$ cat config.mk
export PLATFORM = ihp-sg13g2
export DESIGN_NAME = axi_rd_arbiter
export DESIGN_NICKNAME = d
export VERILOG_FILES = /design/src/rtl/axi_rd_arbiter.sv
export SDC_FILE = /design/constraint.sdc
export NUM_CORES = 1
export LEC_CHECK = 0
export BUFFER_PORTS_ARGS = -buffer_cell sg13g2_buf_4
export CORE_MARGIN = 22
export CORE_UTILIZATION = 40
export DETAILED_ROUTE_END_ITERATION = 12
export GPL_ROUTABILITY_DRIVEN = 0
export HOLD_SLACK_MARGIN = 0.06
export PLACE_DENSITY = 0.74
export SETUP_SLACK_MARGIN = 0.1
export SYNTH_ARGS = -nofsm -noshare
export SYNTH_HDL_FRONTEND = slang
export SYNTH_SLANG_ARGS = --single-unit
export TNS_END_PERCENT = 1
$ cat constraint.sdc
create_clock -name clk -period 1.5 [get_ports clk]
set_clock_uncertainty 0.1 [all_clocks]
set_input_delay 0.3 -clock clk [delete_from_list [all_inputs] [get_ports clk]]
set_output_delay 0.3 -clock clk [all_outputs]
set_load 0.01 [all_outputs]
$ cat src/rtl/axi_rd_arbiter.sv
// Round-robin arbiter sharing one AXI read address/data channel pair between the
// instruction-fetch and load requesters, with one single-beat transaction in flight.
module axi_rd_arbiter #(
  parameter int AXI_DATA_WIDTH = 64,
  parameter int AXI_ADDR_WIDTH = 32,
  parameter int AXI_ID_WIDTH   = 4
) (
  input  logic                      clk,
  input  logic                      rst,
  input  logic                      if_valid_i,
  input  logic [AXI_ADDR_WIDTH-1:0] if_addr_i,
  output logic                      if_ready_o,
  output logic [AXI_DATA_WIDTH-1:0] if_data_o,
  input  logic                      mem_valid_i,
  input  logic [AXI_ADDR_WIDTH-1:0] mem_addr_i,
  output logic                      mem_ready_o,
  output logic [AXI_DATA_WIDTH-1:0] mem_data_o,
  output logic                      rd_err_o,
  output logic [AXI_ID_WIDTH-1:0]   axi_ar_id_o,
  output logic [AXI_ADDR_WIDTH-1:0] axi_ar_addr_o,
  output logic                      axi_ar_valid_o,
  input  logic                      axi_ar_ready_i,
  input  logic [AXI_ID_WIDTH-1:0]   axi_r_id_i,
  input  logic [AXI_DATA_WIDTH-1:0] axi_r_data_i,
  input  logic [1:0]                axi_r_resp_i,
  input  logic                      axi_r_valid_i,
  output logic                      axi_r_ready_o
);

  typedef enum logic [1:0] {S_IDLE, S_AR, S_R, S_DONE} state_e;

  localparam logic [AXI_ID_WIDTH-1:0] ID_IF  = '0;
  localparam logic [AXI_ID_WIDTH-1:0] ID_MEM = AXI_ID_WIDTH'(1);

  state_e                    state_q, state_d;
  logic                      gnt_mem_q, gnt_mem_d;   // 1: MEM owns the transaction
  logic                      last_mem_q, last_mem_d; // 1: MEM was granted last
  logic [AXI_ADDR_WIDTH-1:0] ar_addr_q, ar_addr_d;
  logic [AXI_ID_WIDTH-1:0]   ar_id_q, ar_id_d;
  logic                      ar_valid_q, ar_valid_d;
  logic                      r_ready_q, r_ready_d;
  logic [AXI_DATA_WIDTH-1:0] if_data_q, if_data_d;
  logic [AXI_DATA_WIDTH-1:0] mem_data_q, mem_data_d;
  logic                      if_ready_q, if_ready_d;
  logic                      mem_ready_q, mem_ready_d;
  logic                      err_q, err_d;
  logic                      pick_mem;
  logic                      beat_hit;

  always_ff @(posedge clk or negedge rst) begin
    if (!rst) begin
      state_q <= S_IDLE;
    end else begin
      state_q <= state_d;
    end
  end

  always_ff @(posedge clk or negedge rst) begin
    if (!rst) begin
      gnt_mem_q   <= 1'b0;
      last_mem_q  <= 1'b0;
      ar_addr_q   <= '0;
      ar_id_q     <= '0;
      ar_valid_q  <= 1'b0;
      r_ready_q   <= 1'b0;
      if_data_q   <= '0;
      mem_data_q  <= '0;
      if_ready_q  <= 1'b0;
      mem_ready_q <= 1'b0;
      err_q       <= 1'b0;
    end else begin
      gnt_mem_q   <= gnt_mem_d;
      last_mem_q  <= last_mem_d;
      ar_addr_q   <= ar_addr_d;
      ar_id_q     <= ar_id_d;
      ar_valid_q  <= ar_valid_d;
      r_ready_q   <= r_ready_d;
      if_data_q   <= if_data_d;
      mem_data_q  <= mem_data_d;
      if_ready_q  <= if_ready_d;
      mem_ready_q <= mem_ready_d;
      err_q       <= err_d;
    end
  end

  always_comb begin
    state_d     = state_q;
    gnt_mem_d   = gnt_mem_q;
    last_mem_d  = last_mem_q;
    ar_addr_d   = ar_addr_q;
    ar_id_d     = ar_id_q;
    if_data_d   = if_data_q;
    mem_data_d  = mem_data_q;
    if_ready_d  = 1'b0;
    mem_ready_d = 1'b0;
    err_d       = 1'b0;
    // On a tie the requester not granted last wins
    pick_mem    = mem_valid_i && (!if_valid_i || !last_mem_q);
    beat_hit    = axi_r_valid_i && (axi_r_id_i == ar_id_q);

    case (state_q)
      S_IDLE: begin
        if (if_valid_i || mem_valid_i) begin
          gnt_mem_d  = pick_mem;
          last_mem_d = pick_mem;
          ar_addr_d  = pick_mem ? mem_addr_i : if_addr_i;
          ar_id_d    = pick_mem ? ID_MEM : ID_IF;
          state_d    = S_AR;
        end
      end
      S_AR: begin
        if (axi_ar_ready_i) begin
          state_d = S_R;
        end
      end
      S_R: begin
        // Beats with a foreign ID are accepted (r_ready high) and dropped
        if (beat_hit) begin
          if (gnt_mem_q) begin
            mem_data_d  = axi_r_data_i;
            mem_ready_d = 1'b1;
          end else begin
            if_data_d  = axi_r_data_i;
            if_ready_d = 1'b1;
          end
          err_d   = (axi_r_resp_i != 2'b00);
          state_d = S_DONE;
        end
      end
      S_DONE: begin
        state_d = S_IDLE;
      end
      default: begin
        state_d = S_IDLE;
      end
    endcase

    ar_valid_d = (state_d == S_AR);
    r_ready_d  = (state_d == S_R);
  end

  assign if_ready_o     = if_ready_q;
  assign if_data_o      = if_data_q;
  assign mem_ready_o    = mem_ready_q;
  assign mem_data_o     = mem_data_q;
  assign rd_err_o       = err_q;
  assign axi_ar_id_o    = ar_id_q;
  assign axi_ar_addr_o  = ar_addr_q;
  assign axi_ar_valid_o = ar_valid_q;
  assign axi_r_ready_o  = r_ready_q;

endmodule

==> results of run 1 <==
## what timing repair did
action	CTS	global route
hold buffers	101	1
setup endpoints to repair	0	5
setup buffers	0	1
endpoints found under the hold margin	163	1
## cell type report
| class | count | share of cell area |
|---|---|---|
| flip-flops and latches | 168 | 0.3940 |
| repair buffers | 503 | 0.3315 |
| multi-input cells | 281 | 0.1900 |
| clock buffers | 49 | 0.07201 |
| inverters | 36 | 0.009381 |
| clock inverters | 8 | 0.002085 |
| tie cells | 3 | 0.001042 |
## final timing paths
kind                                               start                             to
setup / recovery                    state_q[1]$_DFF_PN0_     mem_data_o[56]$_DFFE_PN0P_
hold / removal                             axi_r_id_i[1]             rd_err_o$_DFF_PN0_
setup reg to reg                    state_q[1]$_DFF_PN0_     mem_data_o[56]$_DFFE_PN0P_
hold reg to reg            axi_ar_addr_o[15]$_DFFE_PN0P_  axi_ar_addr_o[15]$_DFFE_PN0P_
max in group asynchronous                            rst      if_data_o[41]$_DFFE_PN0P_
min in group asynchronous                            rst      if_data_o[62]$_DFFE_PN0P_
## Yosys cell counts
| cell | number | share of area |
|---|---|---|
| dfrbpq_1 | 168 | 0.62 |
| mux2_1 | 127 | 0.17 |
| inv_1 | 36 | 0.015 |
| and2_1 | 35 | 0.024 |
| o21ai_1 | 33 | 0.023 |
| a221oi_1 | 32 | 0.035 |
| a22oi_1 | 32 | 0.026 |
| buf_1 | 20 | 0.011 |
| buf_2 | 13 | 0.0089 |
| buf_16 | 12 | 0.041 |
| nand4_1 | 3 | 0.0025 |
| nor2_1 | 3 | 0.0016 |
| buf_4 | 2 | 0.0022 |
| buf_8 | 2 | 0.0036 |
| nand2_1 | 2 | 0.0011 |
| nand2b_1 | 2 | 0.0014 |
| nor2b_2 | 2 | 0.0019 |
| a21o_1 | 1 | 0.00096 |
| a21oi_1 | 1 | 0.00068 |
| and4_1 | 1 | 0.0011 |
| mux2_2 | 1 | 0.0015 |
| nand3b_1 | 1 | 0.00096 |
| nor2_2 | 1 | 0.00082 |
| nor3_1 | 1 | 0.00068 |
| or2_1 | 1 | 0.00068 |
| or2_2 | 1 | 0.00082 |
| tielo | 1 | 0.00055 |
| xnor2_1 | 1 | 0.0011 |
## metrics by stage
step / cells / util / setup WS, ps / instance area [um2] / power [W]
final: 1048 / 0.6329 / 234.1 / 20890 / 0.01635
after global placement: 888 / 0.5352 / 26.17 / 17670 / 0.01150
after CTS: 1046 / 0.6321 / 181.6 / 20860 / 0.01640
after floorplan: 537 / - / 381.2 / 13300 / 0.009426
after detailed placement: 888 / 0.5352 / 52.80 / 17670 / 0.01156
after global routing: 1048 / 0.6329 / 135.5 / 20890 / 0.01697
## sequential cells by signal (all words and copies together), names as in the netlist
signal / count
axi_ar_addr_o: 32
axi_ar_valid_o: 1
axi_r_ready_o: 1
if_data_o: 64
if_ready_o: 1
last_mem_q: 1
mem_data_o: 64
mem_ready_o: 1
rd_err_o: 1
state_q: 2
## cells by family after synthesis
family                    after synthesis  synth area share
AOI/OAI and AO/OA                      99           0.08526
xor gates and xnor gates                1          0.001093
buffers and inverters                  85           0.08126
DFF                                   168            0.6195
muxes                                 128            0.1749
other                                   1         0.0005463
and+or+nand+nor                        53           0.03742
## worst min-delay path: cells and delay by family
kind          cells  cell delay, ps
buf+inv           1              70
simple gates      3             180
## power by group
group          total [W]  internal, W  switching, W
clock            0.00463      0.00318       0.00145
combinational    0.00354      0.00204       0.00150
sequential       0.00818      0.00772      0.000455
## layer usage
layer	share of wire	wire length [um]	vias to the layer above
Metal3	0.42	15040	118
Metal2	0.55	19380	2752
Metal1	-	-	3066
Metal4	0.030	1077	0
Metal5	0	0	-
==> impl_metrics.toml, run 1 <==
[clocking]
clkLatencyLatePin_ps = 370
clkSinkCount = 168
numCtsBuffers = 49
clkSlewWorstSetupHoldPaths_ps = 30
cts_resized = 0
cts_tree = "built"
ctsHtreeMaxLevel = 5
clockBufferDepth = 3
clockRootBuffer = "buf_8"

[critical_path]
crit_required_ps = 1650
crit_cells = 6
crit_arrival_ps = 1410
crit_slowest_cell = "dfrbpq_1"
critPathBufInv = 3
r2r_cells = 6
start_kind = "flop"
critPathMaxFanout = 7
crit_type = "reg2reg"
slowest_delay_ps = 200
critPathCaptureType = "flop"
crit_chain = "nor2b_2, nand4_1, buf_2, buf_8, buf_1, mux2_1"
crit_family = "buffers and inverters"
reg2reg_slack_ps = 230

[sta]
max_freq_mhz = 790.0
hold_ws_ps = 108.6
fin_crit_ps = 1266
worst_slew_pin_slew_ps = 223.8
fin_tns_setup_ps = 0
hold_viol_final = 0
rsz0062_at_grt = "no"
layout_worst_path_cycle_share = 0.8439
drv_fanout = 1
slew_headroom = 0.9107
setup_viol = 0
maxSlewViolCount = 0

[routing]
vias = 5936
avgViaCountPerCell = 5.664
ant_nets = 0
first_iter_violations = 384
wire_per_inst_um = 33.88
first_pass_iters = 5
drt-total-wl_um = 35510
drcViolationCount = 0

[floorplan]
initial_core_util = 0.4025
die-height_um = 226.3
n_tap_cell = 0
dieArea_um2 = 51190
rows = 48
die_x_um = 226.3
io_pins = 309
core-area_um2 = 33010

[grt]
grt_usage = 0.09124
grt_max_degree = 17
grt_pass1_vias = 6323
busiest_layer = "Metal2"
antenna_found_initial = 0
metal4_usage = 0.002246
grt_pass1_wl_um = 51160
grt_use_metal3 = 0.1387
use_metal2 = 0.2348
grt_overflow = 0

[yosys]
yosysSeqAreaShare = 0.6195
syn_avg_cell_area_um2 = 24.84
synth_cell_types = 28
postSynthCellCount = 535
ys_warn_count = 1
syn_area_um2 = 13290
ys_seq_elements = 168

[worst_hold_path]
holdPathStages = 4
hold_path.class = "in2reg"

[final_layout]
regArea_um2 = 8230
multiInputGateArea_um2 = 3970
final_cell_mix = "buf_4, dfrbpq_1, mux2_1, dlygate4sd3_1, buf_1"
drive_gt1_frac = 0.3664
syn_to_final_growth_pct = 57.22
n_antenna_cell = 0
n_fill_cell = 1482
mostFrequentLayoutCell = "buf_4"
final_nets = 1182

[power]
max-vdd-ir-drop_mv = 8.348
leakage_nw = 994.9
power_density_nw_per_um2 = 782.5

[status]
violations = "fanout limit"
status = "finished with violations"

[placement]
hpwlAfterDp_um = 27060
port_buffers = 305

[job]
drv_cap = 0
(Power assumes the default switching activity.)
==> inputs of run 2 (changes only) <==
==> constraint.sdc (replaced) <==
create_clock -name clk -period 1.21 [get_ports clk]
set_clock_uncertainty 0.1 [all_clocks]
set_input_delay 0.242 -clock clk [delete_from_list [all_inputs] [get_ports clk]]
set_output_delay 0.242 -clock clk [all_outputs]
set_load 0.01 [all_outputs]
==> run 2 against run 1 <==
Effect of this change: the run still ends with fanout limit unresolved; clock-buffer cell count unchanged; non-clock buffer count increased by 14; final area increased by 2.6%; critical path type unchanged; largest cell class unchanged.
==> impl_metrics.toml, run 2 (synthesis gave the netlist of run 1 again) <==
[status]
status = "finished with violations"
violations = "fanout limit"

[floorplan]
dieArea_um2 = 51190
n_tap_cell = 0
die-height_um = 226.3
die_x_um = 226.3
core-area_um2 = 33010
initial_core_util = 0.4025
io_pins = 309
rows = 48

[sta]
rsz0062_at_grt = "yes"
hold_ws_ps = 64.09
hold_viol_final = 0
slew_headroom = 0.9063
layout_worst_path_cycle_share = 0.9323
setup_viol = 0
fin_crit_ps = 1128
maxSlewViolCount = 0
drv_fanout = 1
max_freq_mhz = 886.5
worst_slew_pin_slew_ps = 234.9
setup_ws_ps = 81.97

[routing]
drcViolationCount = 0
vias = 5972
first_pass_iters = 4
first_iter_violations = 282
ant_nets = 0
wire_per_inst_um = 33.33
drt-total-wl_um = 35390
avgViaCountPerCell = 5.623

[final_layout]
drive_gt1_frac = 0.4021
mostFrequentLayoutCell = "buf_4"
n_fill_cell = 1387
fin_cells = 1062
final_nets = 1196
syn_to_final_growth_pct = 61.38
n_antenna_cell = 0
final_cell_mix = "buf_4, dfrbpq_1, mux2_1, dlygate4sd3_1, buf_8"
final_util = 0.6496

[critical_path]
timing.rr.end = "mem_data_o[23]$_DFFE_PN0P_"
crit_type = "reg2reg"
crit_top_cell = "buf_4"
critPathCaptureType = "flop"
slowest_delay_ps = 190
crit_chain = "nor2b_2, nand4_1, buf_4, buf_4, mux2_1"
r2r-start = "state_q[1]$_DFF_PN0_"
critPathMaxFanout = 8
crit_required_ps = 1360
crit_arrival_ps = 1280
crit_slowest_cell = "dfrbpq_2"
reg2reg_slack_ps = 80
start_kind = "flop"
r2r_cells = 5

[grt]
grt_overflow = 0
grt_max_degree = 17
grt_usage = 0.09241
grt_pass1_wl_um = 52110
grt_pass1_vias = 6594
antenna_found_initial = 0

[worst_hold_path]
hold_path.class = "in2reg"
hold_path_end = "if_ready_o$_DFF_PN0_"
min-delay-start = "axi_r_id_i[0]"
holdPathStages = 4

[clocking]
clkSlewWorstSetupHoldPaths_ps = 30
clkSinkCount = 168
clockBufferDepth = 3
ctsHtreeMaxLevel = 5
cts_tree = "built"
clockRootBuffer = "buf_8"
clkLatencyLatePin_ps = 370
cts_hold_buf = 100
numCtsBuffers = 49

[placement]
dp_cells = 900
hpwlAfterDp_um = 27260
post-place-ws_ps = -270.7
port_buffers = 305

[power]
power_w = 0.02045
leakage_nw = 985.7
power_density_nw_per_um2 = 953.5
max-vdd-ir-drop_mv = 12.27

[job]
drv_cap = 0
## run 2: layer usage
metal	part of all wire	wire (um)	GRT usage	vias to the layer above
Metal1	-	-	-	3098
Metal2	0.54	19140	0.2361	2772
Metal3	0.43	15220	0.1405	102
Metal4	0.029	1030	0.003974	0
Metal5	0	0	0	-
## run 2: per-stage QoR
stage	TNS, ps	cell area, um2
finish	0	21440
global route	0	21440
CTS	0	21320
detailed placement	-18330	18060
global placement	-17620	18060
floorplan	0	13300
## run 2: how the worst max path moves through the flow
stage,from,endpoint,cells after the start
5_1_grt,state_q[1]$_DFF_PN0_,if_data_o[4]$_DFFE_PN0P_,6
4_1_cts,state_q[1]$_DFF_PN0_,mem_data_o[35]$_DFFE_PN0P_,5
3_3_place_gp,axi_r_valid_i,if_data_o[2]$_DFFE_PN0P_,6
3_5_place_dp,axi_r_valid_i,if_data_o[51]$_DFFE_PN0P_,6
6_report,state_q[1]$_DFF_PN0_,mem_data_o[23]$_DFFE_PN0P_,5
2_1_floorplan,axi_r_valid_i,if_data_o[10]$_DFFE_PN0P_,5
## run 2: final cells by class
type,count,area (um2),share of cell area
Sequential cell,168,8234,0.3840
Timing Repair Buffer,517,7474,0.3485
Inverter,36,196.0,0.009139
Tie cell,3,21.77,0.001015
Clock buffer,49,1504,0.07015
Multi-Input combinational cell,281,3970,0.1851
Clock inverter,8,43.55,0.002031
## run 2: power by group
group,total [W],internal [W],switching (W)
logic,0.00449,0.00264,0.00185
registers,0.0101,0.00958,0.000562
clock network,0.00581,0.00394,0.00188
total,0.0204,0.0162,0.00429
## run 2: timing repair
item,in CTS,in global routing
gates resized for setup,9,9
endpoints found under the hold margin,166,1
setup endpoints to repair,125,152
setup buffers,2,3
pin swaps,2,1
## run 2: critical path, delay by kind of cell (launching register included)
family | cells | cell delay, ps
simple gates | 2 | 300
buf+inv | 2 | 280
flops | 1 | 190
mux | 1 | 140
==> inputs of run 3 (changes only) <==
--- a/config.mk
+++ b/config.mk
@@ -5,13 +5,13 @@
 export SDC_FILE = /design/constraint.sdc
 export NUM_CORES = 1
 export LEC_CHECK = 0
-export BUFFER_PORTS_ARGS = -buffer_cell sg13g2_buf_4
 export CORE_MARGIN = 22
 export CORE_UTILIZATION = 40
 export DETAILED_ROUTE_END_ITERATION = 12
+export DONT_BUFFER_PORTS = 1
 export GPL_ROUTABILITY_DRIVEN = 0
 export HOLD_SLACK_MARGIN = 0.06
-export PLACE_DENSITY = 0.74
+export PLACE_DENSITY = 0.63
 export SETUP_SLACK_MARGIN = 0.1
 export SYNTH_ARGS = -nofsm -noshare
 export SYNTH_HDL_FRONTEND = slang
==> run 3 against run 2 <==
Effect of this change: the flow finishes with violations (hold timing, fanout limit); hold slack worse by 180 ps; final area fell by 19%; die area stayed put; register-to-register slack got worse by 60 ps; cell count fell by 29%; clock-buffer cell count did not move; routed wire length shrank 4.7%; sequential share of layout area rose by 9.1 points; via count is 10% lower; critical endpoint is now axi_ar_addr_o[25]$_DFFE_PN0P_; highest routed layer is now Metal5.
==> impl_metrics.toml, run 3 (synthesis gave the netlist of run 1 again) <==
[grt]
antenna_found_initial = 0
grt_pass1_vias = 5473
grt_pass1_wl_um = 47030
grt_max_degree = 169
grt_usage = 0.08368
grt_overflow = 0

[clocking]
clkSlewWorstSetupHoldPaths_ps = 30
clockRootBuffer = "buf_8"
cts_tree = "built"
ctsHtreeMaxLevel = 5
clkLatencyLatePin_ps = 370
numCtsBuffers = 49
clkSinkCount = 168
clockBufferDepth = 3

[critical_path]
critPathMaxFanout = 8
crit_type = "reg2reg"
crit_slowest_cell = "dfrbpq_1"
start_kind = "flop"
crit_family = "buffers and inverters"
slowest_delay_ps = 170
crit_required_ps = 1340
critPathCaptureType = "flop"
crit_chain = "buf_1, or2_2, buf_1, buf_2, a221oi_1, a22oi_1"
critPathBufInv = 3
crit_arrival_ps = 1320
crit_top_cell = "buf_1"

[sta]
setup_ws_ps = 17.21
drv_fanout = 1
max_freq_mhz = 838.4
setup_viol = 0
worst_slew_pin_slew_ps = 241.1
fin_tns_setup_ps = 0
maxSlewViolCount = 0
layout_worst_path_cycle_share = 0.9858
hold_viol_final = 72
rsz0062_at_grt = "yes"
slew_headroom = 0.9038
hold_ws_ps = -115.1
fin_crit_ps = 1193

[floorplan]
core-area_um2 = 33010
n_tap_cell = 0
die-height_um = 226.3
io_pins = 309
rows = 48
dieArea_um2 = 51190
die_x_um = 226.3
initial_core_util = 0.4025

[final_layout]
n_fill_cell = 1621
syn_to_final_growth_pct = 30.29
n_antenna_cell = 0
drive_gt1_frac = 0.1410
final_nets = 893
mostFrequentLayoutCell = "dfrbpq_1"
fin_area_um2 = 17310
final_cell_mix = "dfrbpq_1, dlygate4sd3_1, mux2_1, inv_1, buf_8"
fin_cells = 759

[routing]
ant_nets = 0
vias = 5374
drcViolationCount = 0
avgViaCountPerCell = 7.080
first_pass_iters = 5
wire_per_inst_um = 44.45
drt-total-wl_um = 33740
first_iter_violations = 440

[job]
drv_cap = 0

[placement]
hpwlAfterDp_um = 23520
dp_cells = 559
post-place-ws_ps = -62.35
place_area_um2 = 13230
port_buffers = 0

[status]
status = "finished with violations"
violations = "hold timing, fanout limit"

[power]
max-vdd-ir-drop_mv = 16.59
power_density_nw_per_um2 = 1077
leakage_nw = 1163

[worst_hold_path]
hold_path.class = "in2async"
==> run 3: changes by cell type in the layout (fill, tap and decap cells not counted), sizes merged <==
cell,previous run,this run
dlygate4sd3,100,137
buf,466,126
==> run 3: worst paths after layout <==
check	startpoint	endpoint	slack, ps	cells after the start
max in group asynchronous	rst	if_data_o[33]$_DFFE_PN0P_	930	0
worst min register to register	axi_ar_addr_o[21]$_DFFE_PN0P_	axi_ar_addr_o[21]$_DFFE_PN0P_	240	2
worst max-delay path	state_q[1]$_DFF_PN0_	axi_ar_addr_o[25]$_DFFE_PN0P_	20	6
min in group clk	mem_valid_i	state_q[0]$_DFF_PN0_	30	3
worst max register to register	state_q[1]$_DFF_PN0_	axi_ar_addr_o[25]$_DFFE_PN0P_	20	6
worst min-delay path	rst	if_data_o[57]$_DFFE_PN0P_	-120	0
==> run 3: area by class of cell <==
cell class,count,area [um2],share of cell area
sequential,168,8230,0.4754
multi-input combinational,281,3977,0.2297
timing repair buffer,214,3339,0.1929
clock buffer,49,1504,0.08689
inverter,36,196.0,0.01132
clock inverter,8,43.55,0.002515
tie,3,21.77,0.001258
==> run 3: layer usage <==
metal   routed length, um  track usage  share of wire
Metal4               1578     0.006826          0.047
Metal2              18430       0.2160           0.55
Metal3              13730       0.1230           0.41
Metal5                  1            0       0.000030
==> run 3: per-stage QoR <==
step                      utilization  total power, W
after global placement         0.4007         0.01241
final                          0.5245         0.01864
after detailed placement       0.4007         0.01249
after global routing           0.5245         0.01931
after floorplan                     -         0.01168
after CTS                      0.5142         0.01858
==> run 3: timing repair <==
item,CTS,global route
gates resized for setup,13,12
endpoints found under the hold margin,235,72
pin swaps,2,0
setup buffers,2,4
hold buffers,124,13
endpoints found under the setup margin,145,151
==> run 3: power by group <==
group | switching [W] | internal [W]
Clock | 0.00183 | 0.00394
Combinational | 0.000976 | 0.00119
Sequential | 0.00113 | 0.00958
Total | 0.00394 | 0.0147
